===== config.mk =====
export PLATFORM = ihp-sg13g2
export DESIGN_NAME = hazard_ctrl_flat
export DESIGN_NICKNAME = d
export VERILOG_FILES = /design/src/rtl/hazard_ctrl_if.sv /design/src/rtl/hazard_ctrl.sv /design/src/flat_wrapper.sv
export SDC_FILE = /design/constraint.sdc
export NUM_CORES = 1
export LEC_CHECK = 0
export ABC_AREA = 1
export BUFFER_PORTS_ARGS = -buffer_cell sg13g2_buf_4
export CAP_MARGIN = 20
export CELL_PAD_IN_SITES_DETAIL_PLACEMENT = 0
export CELL_PAD_IN_SITES_GLOBAL_PLACEMENT = 1
export CORE_MARGIN = 22
export CORE_UTILIZATION = 25
export DETAILED_ROUTE_END_ITERATION = 16
export PLACE_DENSITY_LB_ADDON = 0.1
export RECOVER_POWER = 50
export SLEW_MARGIN = 20
export SYNTH_ARGS = -nofsm -noshare
export SYNTH_HDL_FRONTEND = slang
export SYNTH_SLANG_ARGS = --single-unit

===== constraint.sdc =====
create_clock -name clk -period 1.4 [get_ports clk]
set_input_delay 0.07 -clock clk [delete_from_list [all_inputs] [get_ports clk]]
set_output_delay 0.07 -clock clk [all_outputs]
set_load 0.01 [all_outputs]

===== src/rtl/hazard_ctrl_if.sv =====
// Hazard-controller bundle: pipeline-side operand/stage info in, forwarding selects and stall controls out.
// Port names follow the pipeline's existing signal names.
interface hazard_ctrl_if #(
  parameter int REGW = 5,
  parameter int NSRC = 2,
  parameter int NFWD = 2,
  parameter int CNTW = 32,
  parameter int SELW = $clog2(NFWD + 1)
);
  logic                 id_valid;
  logic [NSRC*REGW-1:0] id_rs;
  logic [NSRC*REGW-1:0] ex_rs;
  logic [REGW-1:0]      ex_rd;
  logic                 ex_wb;
  logic                 ex_is_load;
  logic [NFWD*REGW-1:0] stg_rd;
  logic [NFWD-1:0]      stg_wb;
  logic [NFWD-1:0]      stg_ok;
  logic                 mem_busy;
  logic                 flush;

  logic [NSRC*SELW-1:0] fwd_sel;
  logic [NSRC-1:0]      fwd_notready;
  logic                 pc_hold;
  logic                 ifid_hold;
  logic                 idex_bubble;
  logic                 pipe_freeze;
  logic [CNTW-1:0]      stall_cnt;

  modport master (
    output id_valid, id_rs, ex_rs, ex_rd, ex_wb, ex_is_load,
           stg_rd, stg_wb, stg_ok, mem_busy, flush,
    input  fwd_sel, fwd_notready, pc_hold, ifid_hold, idex_bubble,
           pipe_freeze, stall_cnt
  );

  modport slave (
    input  id_valid, id_rs, ex_rs, ex_rd, ex_wb, ex_is_load,
           stg_rd, stg_wb, stg_ok, mem_busy, flush,
    output fwd_sel, fwd_notready, pc_hold, ifid_hold, idex_bubble,
           pipe_freeze, stall_cnt
  );
endinterface


===== src/rtl/hazard_ctrl.sv =====
// Operand forwarding select and load-use stall sequencing for the in-order pipeline.
//   state  | meaning
//   RUN    | no stall in progress; stall outputs follow the live load-use detect
//   LSTALL | extra load-use stall cycles pending, count held in rem
module hazard_ctrl #(
  parameter int REGW     = 5,
  parameter int NSRC     = 2,
  parameter int NFWD     = 2,
  parameter int LOAD_STG = 2,
  parameter int CNTW     = 32,
  parameter int SELW     = $clog2(NFWD + 1)
) (
  input  logic         clk,
  input  logic         rst,
  hazard_ctrl_if.slave bus
);

  localparam int REMW = (LOAD_STG > 2) ? $clog2(LOAD_STG - 1) : 1;

  typedef enum logic {
    RUN,
    LSTALL
  } stateT;

  stateT                state;
  stateT                stateNxt;
  logic [REMW-1:0]      rem;
  logic [REMW-1:0]      remNxt;
  logic [CNTW-1:0]      stallCnt;
  logic                 stallOut;
  logic                 srcHit;
  logic                 hz;
  logic [NSRC*SELW-1:0] fwdSel;
  logic [NSRC-1:0]      fwdNotReady;

  // Scan oldest to youngest so the nearest matching stage is the last one written,
  // even when that stage is not ready yet.
  always_comb begin
    fwdSel      = '0;
    fwdNotReady = '0;
    for (int i = 0; i < NSRC; i++) begin
      for (int k = NFWD; k >= 1; k--) begin
        if (bus.stg_wb[k-1] &&
            (bus.stg_rd[(k-1)*REGW +: REGW] == bus.ex_rs[i*REGW +: REGW]) &&
            (bus.ex_rs[i*REGW +: REGW] != '0)) begin
          fwdSel[i*SELW +: SELW] = SELW'(k);
          fwdNotReady[i]         = ~bus.stg_ok[k-1];
        end
      end
    end
  end

  always_comb begin
    srcHit = 1'b0;
    for (int i = 0; i < NSRC; i++) begin
      if (bus.id_rs[i*REGW +: REGW] == bus.ex_rd) srcHit = 1'b1;
    end
  end

  assign hz = bus.id_valid & bus.ex_wb & bus.ex_is_load & (bus.ex_rd != '0) &
              srcHit & ~bus.flush;

  always_comb begin
    stateNxt = state;
    remNxt   = rem;
    stallOut = 1'b0;
    case (state)
      RUN: begin
        stallOut = hz;
        if (hz && (LOAD_STG > 2)) begin
          stateNxt = LSTALL;
          remNxt   = REMW'(LOAD_STG - 2);
        end
      end
      LSTALL: begin
        stallOut = ~bus.flush;
        if (bus.flush || (rem == REMW'(1))) begin
          stateNxt = RUN;
          remNxt   = '0;
        end else begin
          remNxt = rem - REMW'(1);
        end
      end
      default: begin
        stateNxt = RUN;
        remNxt   = '0;
      end
    endcase
  end

  // A busy memory freezes every register here, so the next-state logic needs no busy term.
  always_ff @(posedge clk) begin
    if (rst) begin
      state    <= RUN;
      rem      <= '0;
      stallCnt <= '0;
    end else if (!bus.mem_busy) begin
      state <= stateNxt;
      rem   <= remNxt;
      if (stallOut && (stallCnt != '1)) stallCnt <= stallCnt + CNTW'(1);
    end
  end

  assign bus.fwd_sel      = fwdSel;
  assign bus.fwd_notready = fwdNotReady;
  assign bus.pc_hold      = stallOut;
  assign bus.ifid_hold    = stallOut;
  assign bus.idex_bubble  = stallOut;
  assign bus.pipe_freeze  = bus.mem_busy;
  assign bus.stall_cnt    = stallCnt;

endmodule

===== src/flat_wrapper.sv =====
// flat-port wrapper written by rule: the top's interface ports become plain ports
module hazard_ctrl_flat 
#(
  parameter int REGW     = 5,
  parameter int NSRC     = 2,
  parameter int NFWD     = 2,
  parameter int LOAD_STG = 2,
  parameter int CNTW     = 32,
  parameter int SELW     = $clog2(NFWD + 1)
)
  (clk, rst, bus_id_valid, bus_id_rs, bus_ex_rs, bus_ex_rd, bus_ex_wb, bus_ex_is_load, bus_stg_rd, bus_stg_wb, bus_stg_ok, bus_mem_busy, bus_flush, bus_fwd_sel, bus_fwd_notready, bus_pc_hold, bus_ifid_hold, bus_idex_bubble, bus_pipe_freeze, bus_stall_cnt);
  hazard_ctrl_if #(.REGW(REGW), .NSRC(NSRC), .NFWD(NFWD), .CNTW(CNTW), .SELW(SELW)) bus_i ();
  input  logic clk;
  input  logic rst;
  input wire logic [$bits(bus_i.id_valid)-1:0] bus_id_valid;
  input wire logic [$bits(bus_i.id_rs)-1:0] bus_id_rs;
  input wire logic [$bits(bus_i.ex_rs)-1:0] bus_ex_rs;
  input wire logic [$bits(bus_i.ex_rd)-1:0] bus_ex_rd;
  input wire logic [$bits(bus_i.ex_wb)-1:0] bus_ex_wb;
  input wire logic [$bits(bus_i.ex_is_load)-1:0] bus_ex_is_load;
  input wire logic [$bits(bus_i.stg_rd)-1:0] bus_stg_rd;
  input wire logic [$bits(bus_i.stg_wb)-1:0] bus_stg_wb;
  input wire logic [$bits(bus_i.stg_ok)-1:0] bus_stg_ok;
  input wire logic [$bits(bus_i.mem_busy)-1:0] bus_mem_busy;
  input wire logic [$bits(bus_i.flush)-1:0] bus_flush;
  output wire logic [$bits(bus_i.fwd_sel)-1:0] bus_fwd_sel;
  output wire logic [$bits(bus_i.fwd_notready)-1:0] bus_fwd_notready;
  output wire logic [$bits(bus_i.pc_hold)-1:0] bus_pc_hold;
  output wire logic [$bits(bus_i.ifid_hold)-1:0] bus_ifid_hold;
  output wire logic [$bits(bus_i.idex_bubble)-1:0] bus_idex_bubble;
  output wire logic [$bits(bus_i.pipe_freeze)-1:0] bus_pipe_freeze;
  output wire logic [$bits(bus_i.stall_cnt)-1:0] bus_stall_cnt;
  assign bus_i.id_valid = bus_id_valid;
  assign bus_i.id_rs = bus_id_rs;
  assign bus_i.ex_rs = bus_ex_rs;
  assign bus_i.ex_rd = bus_ex_rd;
  assign bus_i.ex_wb = bus_ex_wb;
  assign bus_i.ex_is_load = bus_ex_is_load;
  assign bus_i.stg_rd = bus_stg_rd;
  assign bus_i.stg_wb = bus_stg_wb;
  assign bus_i.stg_ok = bus_stg_ok;
  assign bus_i.mem_busy = bus_mem_busy;
  assign bus_i.flush = bus_flush;
  assign bus_fwd_sel = bus_i.fwd_sel;
  assign bus_fwd_notready = bus_i.fwd_notready;
  assign bus_pc_hold = bus_i.pc_hold;
  assign bus_ifid_hold = bus_i.ifid_hold;
  assign bus_idex_bubble = bus_i.idex_bubble;
  assign bus_pipe_freeze = bus_i.pipe_freeze;
  assign bus_stall_cnt = bus_i.stall_cnt;
  hazard_ctrl #(.REGW(REGW), .NSRC(NSRC), .NFWD(NFWD), .LOAD_STG(LOAD_STG), .CNTW(CNTW), .SELW(SELW)) u_core (.clk(clk), .rst(rst), .bus(bus_i));
endmodule

==> impl_metrics.json, run 1 <==
{
  "grt_use_total_pct": 4.96,
  "grt_pass1_vias": 2581,
  "maxCapViolCount": 0,
  "place_congestion": 0.515,
  "min_from": "bus_mem_busy",
  "portBuffers": 87,
  "synth-compound-area-share_pct": 8.69,
  "leakagePower_nw": 626,
  "yosysWarnings": 1,
  "slew_viol_final": 0,
  "metal3_length_um": 4560,
  "drive_gt1_share_pct": 30.6,
  "worstSetupPathType": "reg -> reg",
  "synth_cell_types": 31,
  "synth_xor_area_share_pct": 7.17,
  "area_delta_synth_final_pct": 52.8,
  "dr_wl_metal4_um": 34,
  "synth-seq-area-share_pct": 41.1,
  "boundaryPins": 88,
  "r2r-end": "u_core.bus.stall_cnt[26]",
  "clock_skew_ps": 6.11,
  "finalSetupViolCount": 6,
  "avgSynthCellArea_um2": 13.2,
  "synth_simple_gate_area_share_pct": 34.2,
  "coreArea_mm2": 0.0159,
  "ys_ff_latch": 34,
  "worst_ep_required_time_ps": 1510,
  "setup_ws_ps": -17.9,
  "synthMuxAreaShare_pct": 0,
  "antenna_found_initial": 0,
  "cp_data_arrival_time_ps": 1530,
  "rsz0062_at_grt": "true",
  "maxSlewHeadroom_pct": 90.1,
  "start_util_pct": 25.5,
  "well_tap_count": 0,
  "synth_area_mm2": 0.00405,
  "cts_tree": "built",
  "hold_viol": 0,
  "insertion_delay_ps": 230,
  "outcome": "complete, but fails checks",
  "pre_cts_ws_ps": -116,
  "clk_path_buf_depth": 2,
  "r2r-start": "u_core.bus.stall_cnt[3]",
  "die_w_um": 171,
  "die_h_um": 171,
  "drt_first_pass_iters": 4,
  "postSynthCellCount": 308,
  "clk_pin_slew_ps": 40,
  "stdcell_count": 484,
  "n_antenna_cell": 0,
  "p_sw_share_pct": 17.1,
  "final_nets": 525,
  "cp_max_fo": 4,
  "vias": 2355,
  "internal-power_mw": 1.67,
  "wl_per_cell_um": 21.1,
  "final_common_cell": "buf_4",
  "whs_endpoint": "u_core.state",
  "routed_wl_um": 10200,
  "overflow": 0,
  "drc": 0,
  "via_per_inst": 4.87,
  "crit_path_end_kind": "register",
  "min_period_ps": 1420,
  "cts-htree-levels": 3,
  "fmaxAchievable_ghz": 0.705,
  "rrSetupSlack_ps": -20,
  "post-route-period-util_pct": 101,
  "cp-start-kind": "register",
  "dpl.hpwl_um": 8650,
  "comb_power_share_pct": 9.7,
  "power_switching_mw": 0.345,
  "placement_rows": 33,
  "grt_max_degree": 9,
  "synth_comb_area_leader": "simple AND/OR/NAND/NOR gates",
  "drt_iter0_drc": 70,
  "final_cell_mix": "buf_4 (77), buf_1 (53), inv_1 (51)",
  "tightest_slew_ps": 247,
  "hold_depth": 3,
  "seq_power_share_pct": 65.0,
  "drtAntennaViolNets": 0,
  "drt-metal2-wl_um": 5630,
  "n_fill_cell": 1088,
  "dieArea_mm2": 0.0293,
  "dp_cells": 456,
  "ir_drop_mv": 2.83,
  "cts_num_sinks": 34,
  "violations": "negative setup slack",
  "grt_pass1_wl_um": 15900,
  "drv_fanout": 0,
  "reg2reg_depth": 10,
  "clkPwrFrac_pct": 25.4,
  "powerDensity_mw_per_mm2": 326,
  "root_buffer": "buf_4",
  "cts_inserted_buffers": 9,
  "hp-class": "in -> reg"
}
[repair_timing]
item | CTS | global route
resized for setup | 20 | 19
endpoints found under the hold margin | 3 | 0
hold buffers | 1 | 0
pin swaps | 14 | 2
setup buffers | 5 | 6
setup endpoints to repair | 32 | 32
[registers in the layout (all words and copies together) (netlist names)]
signal	flops
u_core.state	1
u_core.rem	1
u_core.bus.stall_cnt	32
[cells by family after synthesis]
kind of cell	after synthesis
other cells	1
flops	34
simple gates	161
xor+xnor	20
buf+inv	56
compound gates	36
[worst max-delay path by stage]
stage	from	to	slack, ps	cells past startpoint
after global placement	u_core.bus.stall_cnt[5]	u_core.bus.stall_cnt[22]	-90	12
final	u_core.bus.stall_cnt[3]	u_core.bus.stall_cnt[26]	-20	10
after global routing	u_core.bus.stall_cnt[5]	u_core.bus.stall_cnt[31]	-220	10
after CTS	u_core.bus.stall_cnt[6]	u_core.bus.stall_cnt[28]	-50	10
after floorplan	u_core.bus.stall_cnt[3]	u_core.bus.stall_cnt[25]	-100	10
after detailed placement	u_core.bus.stall_cnt[5]	u_core.bus.stall_cnt[14]	-120	12
[per-stage QoR]
step           cell area (µm²)  power [mW]  hold WS [ps]  setup TNS, ps  utilization, %
6_report                  6190        2.02          34.0          -70.9            39.0
5_1_grt                   6190        2.10          50.7          -4940            39.0
4_1_cts                   6160        2.05          23.5           -548            38.8
3_5_place_dp              5830        1.52           240          -2340            36.8
3_3_place_gp              5830        1.52           243          -1700            36.8
2_1_floorplan             4340        1.41           188          -1670               -
[routing by layer]
metal	vias up	share of wire [%]	track usage (%)
Metal1	1325	-	-
Metal2	1014	55	12.5
Metal3	16	45	7.91
Metal4	0	0.33	0
Metal5	-	0	0
[power groups by stage]
stage / clock (mW) / sequential (mW) / combinational, mW
floorplan: 0 / 1.33 / 0.0805
global placement: 0 / 1.33 / 0.192
detailed placement: 0 / 1.33 / 0.190
CTS: 0.542 / 1.31 / 0.195
global route: 0.578 / 1.31 / 0.217
finish: 0.512 / 1.31 / 0.195
[final cells by class]
type	instances	area, µm²	area share, %
Timing Repair Buffer	135	1610	26.0
Sequential cell	34	1680	27.1
Inverter	48	278	4.48
Clock inverter	6	32.7	0.527
Multi-Input combinational cell	217	2210	35.7
Tie cell	34	247	3.98
Clock buffer	10	138	2.23
[cell usage after synthesis]
cell | number | area share, %
nand2_1 | 55 | 9.9
inv_1 | 47 | 6.3
dfrbpq_1 | 34 | 41
nor2_1 | 33 | 5.9
a21oi_1 | 20 | 4.5
nor3_1 | 20 | 4.5
nand3_1 | 10 | 2.2
nor2b_1 | 10 | 2.2
xnor2_1 | 10 | 3.6
xor2_1 | 10 | 3.6
o21ai_1 | 9 | 2.0
nand4_1 | 6 | 1.6
nor4_1 | 6 | 1.6
buf_1 | 5 | 0.90
nand2_2 | 4 | 1.1
nand2b_1 | 4 | 0.90
a22oi_1 | 3 | 0.80
and3_1 | 3 | 0.94
nor2_2 | 3 | 0.81
nor3_2 | 3 | 1.2
a21oi_2 | 2 | 0.72
nand2b_2 | 2 | 0.72
a21o_1 | 1 | 0.31
a221oi_1 | 1 | 0.36
buf_2 | 1 | 0.22
buf_4 | 1 | 0.36
buf_8 | 1 | 0.58
inv_4 | 1 | 0.27
nand3b_1 | 1 | 0.31
nor2b_2 | 1 | 0.31
tiehi | 1 | 0.18
[critical path: stages, from the launching register on]
cell	delay [ps]
dfrbpq_2	190
nand2_2	50
nor2_2	70
nand3b_1	150
nor3_2	110
nand3_1	160
buf_1	120
nor3_2	120
nor2b_2	190
buf_1	110
nor3_2	30
Note: power is estimated with default switching activity, not from simulation.
==> inputs of run 2 (changes only) <==
--- a/config.mk
+++ b/config.mk
@@ -8,12 +8,9 @@
 export ABC_AREA = 1
 export BUFFER_PORTS_ARGS = -buffer_cell sg13g2_buf_4
 export CAP_MARGIN = 20
-export CELL_PAD_IN_SITES_DETAIL_PLACEMENT = 0
-export CELL_PAD_IN_SITES_GLOBAL_PLACEMENT = 1
 export CORE_MARGIN = 22
 export CORE_UTILIZATION = 25
 export DETAILED_ROUTE_END_ITERATION = 16
-export PLACE_DENSITY_LB_ADDON = 0.1
 export RECOVER_POWER = 50
 export SLEW_MARGIN = 20
 export SYNTH_ARGS = -nofsm -noshare
==> run 2 against run 1 <==
  * The run still ends with negative setup slack unresolved
  * Clock power about the same
  * Setup slack better by 12 ps
  * First-iteration DRC count up 46%
  * Register-to-register slack about the same
  * Wire length up 2.3%
  * Total power about the same
  * Clock-buffer cell count unchanged
  * Critical path depth up 1
  * Non-clock buffer count down 9
  * Worst hold slack worse by 7.7 ps
  * Sequential share of layout area up 0.36 points
  * Critical path type unchanged
  * Largest cell class unchanged
==> impl_metrics.json, run 2 (synthesis gave the netlist of run 1 again) <==
{
  "whs_endpoint": "u_core.state",
  "die_h_um": 171,
  "post-route-period-util_pct": 100,
  "r2r-start": "u_core.bus.stall_cnt[6]",
  "stdcell_count": 475,
  "cp-start-kind": "register",
  "hold_depth": 3,
  "hp-class": "in -> reg",
  "outcome": "complete, but fails checks",
  "grt_pass1_vias": 2490,
  "pre_cts_ws_ps": -37.1,
  "cp_max_fo": 3,
  "boundaryPins": 88,
  "slew_viol_final": 0,
  "min_period_ps": 1410,
  "violations": "negative setup slack",
  "coreArea_mm2": 0.0159,
  "start_util_pct": 25.5,
  "worst_ep_required_time_ps": 1510,
  "register_area_mm2": 0.00168,
  "place_congestion": 0.530,
  "dp_cells": 453,
  "drv_fanout": 0,
  "drtAntennaViolNets": 0,
  "largest_reg_flops": 32,
  "dpl.hpwl_um": 8810,
  "portBuffers": 87,
  "fin_util_pct": 38.5,
  "maxSlewHeadroom_pct": 90.4,
  "placement_rows": 33,
  "reg2reg_depth": 11,
  "finalSetupViolCount": 2,
  "clk_pin_slew_ps": 50,
  "cp_data_arrival_time_ps": 1520,
  "powerDensity_mw_per_mm2": 330,
  "root_buffer": "buf_4",
  "tightest_slew_ps": 242,
  "cts_tree": "built",
  "clk_path_buf_depth": 2,
  "drt_first_pass_iters": 4,
  "n_antenna_cell": 0,
  "leakagePower_nw": 641,
  "antenna_found_initial": 0,
  "clock_skew_ps": 10.5,
  "grt_use_total_pct": 5.02,
  "min_from": "bus_mem_busy",
  "via_per_inst": 5.04,
  "overflow": 0,
  "dieArea_mm2": 0.0293,
  "final_cell_mix": "buf_4 (84), inv_1 (52), nand2_1 (48)",
  "r2r-end": "u_core.bus.stall_cnt[31]",
  "ir_drop_mv": 2.95,
  "setup_ws_ps": -6.25,
  "cts_num_sinks": 34,
  "maxCapViolCount": 0,
  "grt_pass1_wl_um": 16200,
  "drt_iter0_drc": 102,
  "grt_max_degree": 9,
  "hold_viol": 0,
  "n_fill_cell": 1035,
  "cts_inserted_buffers": 9,
  "rrSetupSlack_ps": -6,
  "vias": 2396,
  "cts-htree-levels": 3,
  "rsz0062_at_grt": "true",
  "worstSetupPathType": "reg -> reg",
  "drive_gt1_share_pct": 29.5,
  "routed_wl_um": 10500,
  "fmaxAchievable_ghz": 0.711,
  "multi_input_area_mm2": 0.00216,
  "die_w_um": 171,
  "drc": 0,
  "well_tap_count": 0,
  "final_nets": 516,
  "wl_per_cell_um": 22.0,
  "insertion_delay_ps": 230,
  "power_mw": 2.02,
  "crit_path_end_kind": "register",
  "area_delta_synth_final_pct": 50.8,
  "final_common_cell": "buf_4"
}
[run 2: cell types whose count changed in the layout (fill, tap and decap cells not counted), moves of 6 or more]
cell     previous run  this run
buf_4              77        84
buf_1              53        38
nand2_1            42        48
nand2_2            17        11
[run 2: worst max path at each step]
stage	slack, ps	endpoint	startpoint
floorplan	-100	u_core.bus.stall_cnt[25]	u_core.bus.stall_cnt[3]
global placement	-3	u_core.bus.stall_cnt[27]	u_core.bus.stall_cnt[6]
detailed placement	-40	u_core.bus.stall_cnt[3]	u_core.bus.stall_cnt[5]
CTS	-0.5	u_core.bus.stall_cnt[27]	u_core.bus.stall_cnt[6]
global route	-120	u_core.bus.stall_cnt[31]	u_core.bus.stall_cnt[3]
finish	-6	u_core.bus.stall_cnt[31]	u_core.bus.stall_cnt[6]
[run 2: layer usage]
layer   vias up  GRT usage [%]  wire, µm
Metal5        -              0         0
Metal4        0         0.0635       274
Metal3       47           7.30      4400
Metal2     1042           13.5      5790
Metal1     1307              -         -
[run 2: layout make-up]
type	count	area share, %
flip-flops and latches	34	27.5
repair buffers	126	26.0
clock buffers	10	2.26
clock inverters	6	0.534
multi-input cells	217	35.4
inverters	48	4.39
tie cells	34	4.04
[run 2: through the flow]
step                instance area [µm²]  TNS, ps  hold WS [ps]
floorplan                          4340    -1670           188
global placement                   5790    -3.70           239
detailed placement                 5790     -151           236
CTS                                5980   -0.484          16.1
global route                       6110    -2490         0.390
finish                             6110    -8.83          26.3
[run 2: critical path, cell delays in order, from the launching register on]
cell and delay (ps):
dfrbpq_2 190, nand2_2 60, nor2_2 70, nand3b_1 130
nor3_2 100, nand3_1 130, buf_1 100, buf_2 80
nor3_2 100, buf_1 110, nand4_1 130, a21oi_1 100
[run 2: timing repair]
item                                   CTS  global route
setup buffers                            0             5
endpoints found under the hold margin    2             0
pin swaps                                5             6
setup endpoints to repair               23            33
gates resized for setup                  2            23
hold buffers                             1             0
[run 2: power by group]
part	switching (mW)	internal, mW
Sequential	0.0000337	1.31
Combinational	0.0914	0.105
Clock	0.255	0.256
Total	0.346	1.67
==> inputs of run 3 (changes only) <==
--- a/config.mk
+++ b/config.mk
@@ -8,7 +8,7 @@
 export ABC_AREA = 1
 export BUFFER_PORTS_ARGS = -buffer_cell sg13g2_buf_4
 export CAP_MARGIN = 20
-export CORE_MARGIN = 22
+export CORE_MARGIN = 20
 export CORE_UTILIZATION = 25
 export DETAILED_ROUTE_END_ITERATION = 16
 export RECOVER_POWER = 50
==> run 3 against run 2 <==
  * Utilization grew 2.4 points
  * Setup slack worse by 57 ps
  * Die area shrank 4.6%
  * Non-clock buffer count grew 12
  * Global-route usage barely moved
  * Critical endpoint is now u_core.bus.stall_cnt[7]
  * The flow still finishes with violations (negative setup slack)
  * Largest cell class unchanged
  * Clock power is 2% lower
==> impl_metrics.json, run 3 (synthesis gave the netlist of run 1 again) <==
{
  "overflow": 0,
  "place_congestion": 0.548,
  "worstSetupPathType": "reg -> reg",
  "insertion_delay_ps": 230,
  "cts_tree": "built",
  "grt_pass1_wl_um": 16000,
  "hold_viol": 0,
  "drive_gt1_share_pct": 30.8,
  "maxSlewHeadroom_pct": 90.4,
  "hold_ws_ps": 29.6,
  "maxCapViolCount": 0,
  "drt_first_pass_iters": 4,
  "finalSetupViolCount": 22,
  "final_cell_mix": "buf_4 (77), inv_1 (52), buf_1 (46)",
  "dr_wl_metal4_um": 152,
  "dpl.hpwl_um": 8590,
  "cts_num_sinks": 34,
  "setup_ws_ps": -63.2,
  "grt_pass1_vias": 2600,
  "start_util_pct": 26.4,
  "slew_viol_final": 0,
  "hold_depth": 3,
  "cts-htree-levels": 3,
  "ir_drop_mv": 4.22,
  "crit_path_end_kind": "register",
  "wl_per_cell_um": 21.7,
  "min_period_ps": 1460,
  "whs_endpoint": "u_core.state",
  "area_delta_synth_final_pct": 54.9,
  "grt_use_total_pct": 4.99,
  "reg2reg_depth": 12,
  "drc": 0,
  "r2r-start": "u_core.bus.stall_cnt[3]",
  "final_common_cell": "buf_4",
  "well_tap_count": 0,
  "die_h_um": 167,
  "drv_fanout": 0,
  "clk_pin_slew_ps": 40,
  "n_antenna_cell": 0,
  "leakagePower_nw": 590,
  "powerDensity_mw_per_mm2": 320,
  "dieArea_mm2": 0.0280,
  "placement_rows": 32,
  "root_buffer": "buf_4",
  "clock_skew_ps": 3.40,
  "outcome": "complete, but fails checks",
  "cts_inserted_buffers": 9,
  "via_per_inst": 5.05,
  "violations": "negative setup slack",
  "clk_path_buf_depth": 2,
  "tns_ps": -725,
  "vias": 2457,
  "cp_data_arrival_time_ps": 1570,
  "rrSetupSlack_ps": -60,
  "worst_ep_required_time_ps": 1500,
  "cp-start-kind": "register",
  "min_from": "bus_mem_busy",
  "boundaryPins": 88,
  "portBuffers": 87,
  "drt-metal2-wl_um": 5840,
  "final_nets": 528,
  "hp-class": "in -> reg",
  "die_w_um": 167,
  "antenna_found_initial": 0,
  "routed_wl_um": 10600,
  "coreArea_mm2": 0.0153,
  "tightest_slew_ps": 242,
  "post-route-period-util_pct": 105,
  "grt_max_degree": 9,
  "drtAntennaViolNets": 0,
  "drt_iter0_drc": 98,
  "rsz0062_at_grt": "true",
  "largest_reg_flops": 32,
  "fmaxAchievable_ghz": 0.683,
  "r2r-end": "u_core.bus.stall_cnt[7]",
  "metal3_length_um": 4580,
  "cp_max_fo": 5
}
-- run 3: cell types whose count changed in the layout (fill, tap and decap cells not counted), moves of 5 or more --
cell / before / now
nand2_2: 11 / 16
nand2_1: 48 / 43
a21oi_1: 17 / 12
dlygate4sd2_1: 8 / 13
buf_4: 84 / 77
buf_1: 38 / 46
buf_8: 1 / 6
a21oi_2: 5 / 10
-- run 3: area by class of cell --
class	instances	area (µm²)
multi-input cells	217	2210
tie cells	34	247
inverters	48	269
clock buffers	10	138
repair buffers	138	1710
flip-flops and latches	34	1680
clock inverters	6	32.7
fillers	1016	9050
-- run 3: worst max-delay path: stages (launching register included) --
cell      delay (ps)
dfrbpq_2         190
nand2_2           60
nor2_2            70
nand3b_1         120
nor3_2           110
nand3_1          170
nor3_2           130
nor2_2           110
buf_1            100
buf_8             90
nand2b_1          60
nand2_1           60
a21oi_1           70
-- run 3: worst max-delay path by stage --
stage / slack, ps / end / startpoint
detailed placement: -110 / u_core.bus.stall_cnt[18] / u_core.bus.stall_cnt[6]
finish: -60 / u_core.bus.stall_cnt[7] / u_core.bus.stall_cnt[3]
global placement: -90 / u_core.bus.stall_cnt[21] / u_core.bus.stall_cnt[6]
CTS: -60 / u_core.bus.stall_cnt[17] / u_core.bus.stall_cnt[7]
floorplan: -100 / u_core.bus.stall_cnt[25] / u_core.bus.stall_cnt[3]
global route: -170 / u_core.bus.stall_cnt[7] / u_core.bus.stall_cnt[5]
-- run 3: routing by layer --
layer / global-route usage [%] / share of wire, % / vias up
Metal1: - / - / 1335
Metal2: 12.7 / 55 / 1087
Metal3: 7.85 / 43 / 35
Metal5: 0 / 0 / -
Metal4: 0 / 1.4 / 0
-- run 3: report_power, final --
group          switching, mW  internal (mW)
registers          0.0000394           1.31
logic                 0.0911          0.106
clock network          0.244          0.256
-- run 3: what timing repair did --
action	CTS	global route
pin swaps	10	6
setup endpoints to repair	29	33
endpoints found under the hold margin	2	0
setup buffers	4	10
hold buffers	1	0
resized for setup	13	31
-- run 3: through the flow --
stage / worst slack (ps) / cells / power (mW) / utilization, % / instance area (µm²)
after floorplan: -95.5 / 341 / 1.41 / - / 4340
after CTS: -58.7 / 477 / 2.03 / 39.8 / 6090
after global placement: -94.4 / 456 / 1.51 / 37.8 / 5800
after global routing: -171 / 487 / 2.09 / 41.0 / 6280
after detailed placement: -111 / 456 / 1.52 / 37.8 / 5800
final: -63.2 / 487 / 2.01 / 41.0 / 6280
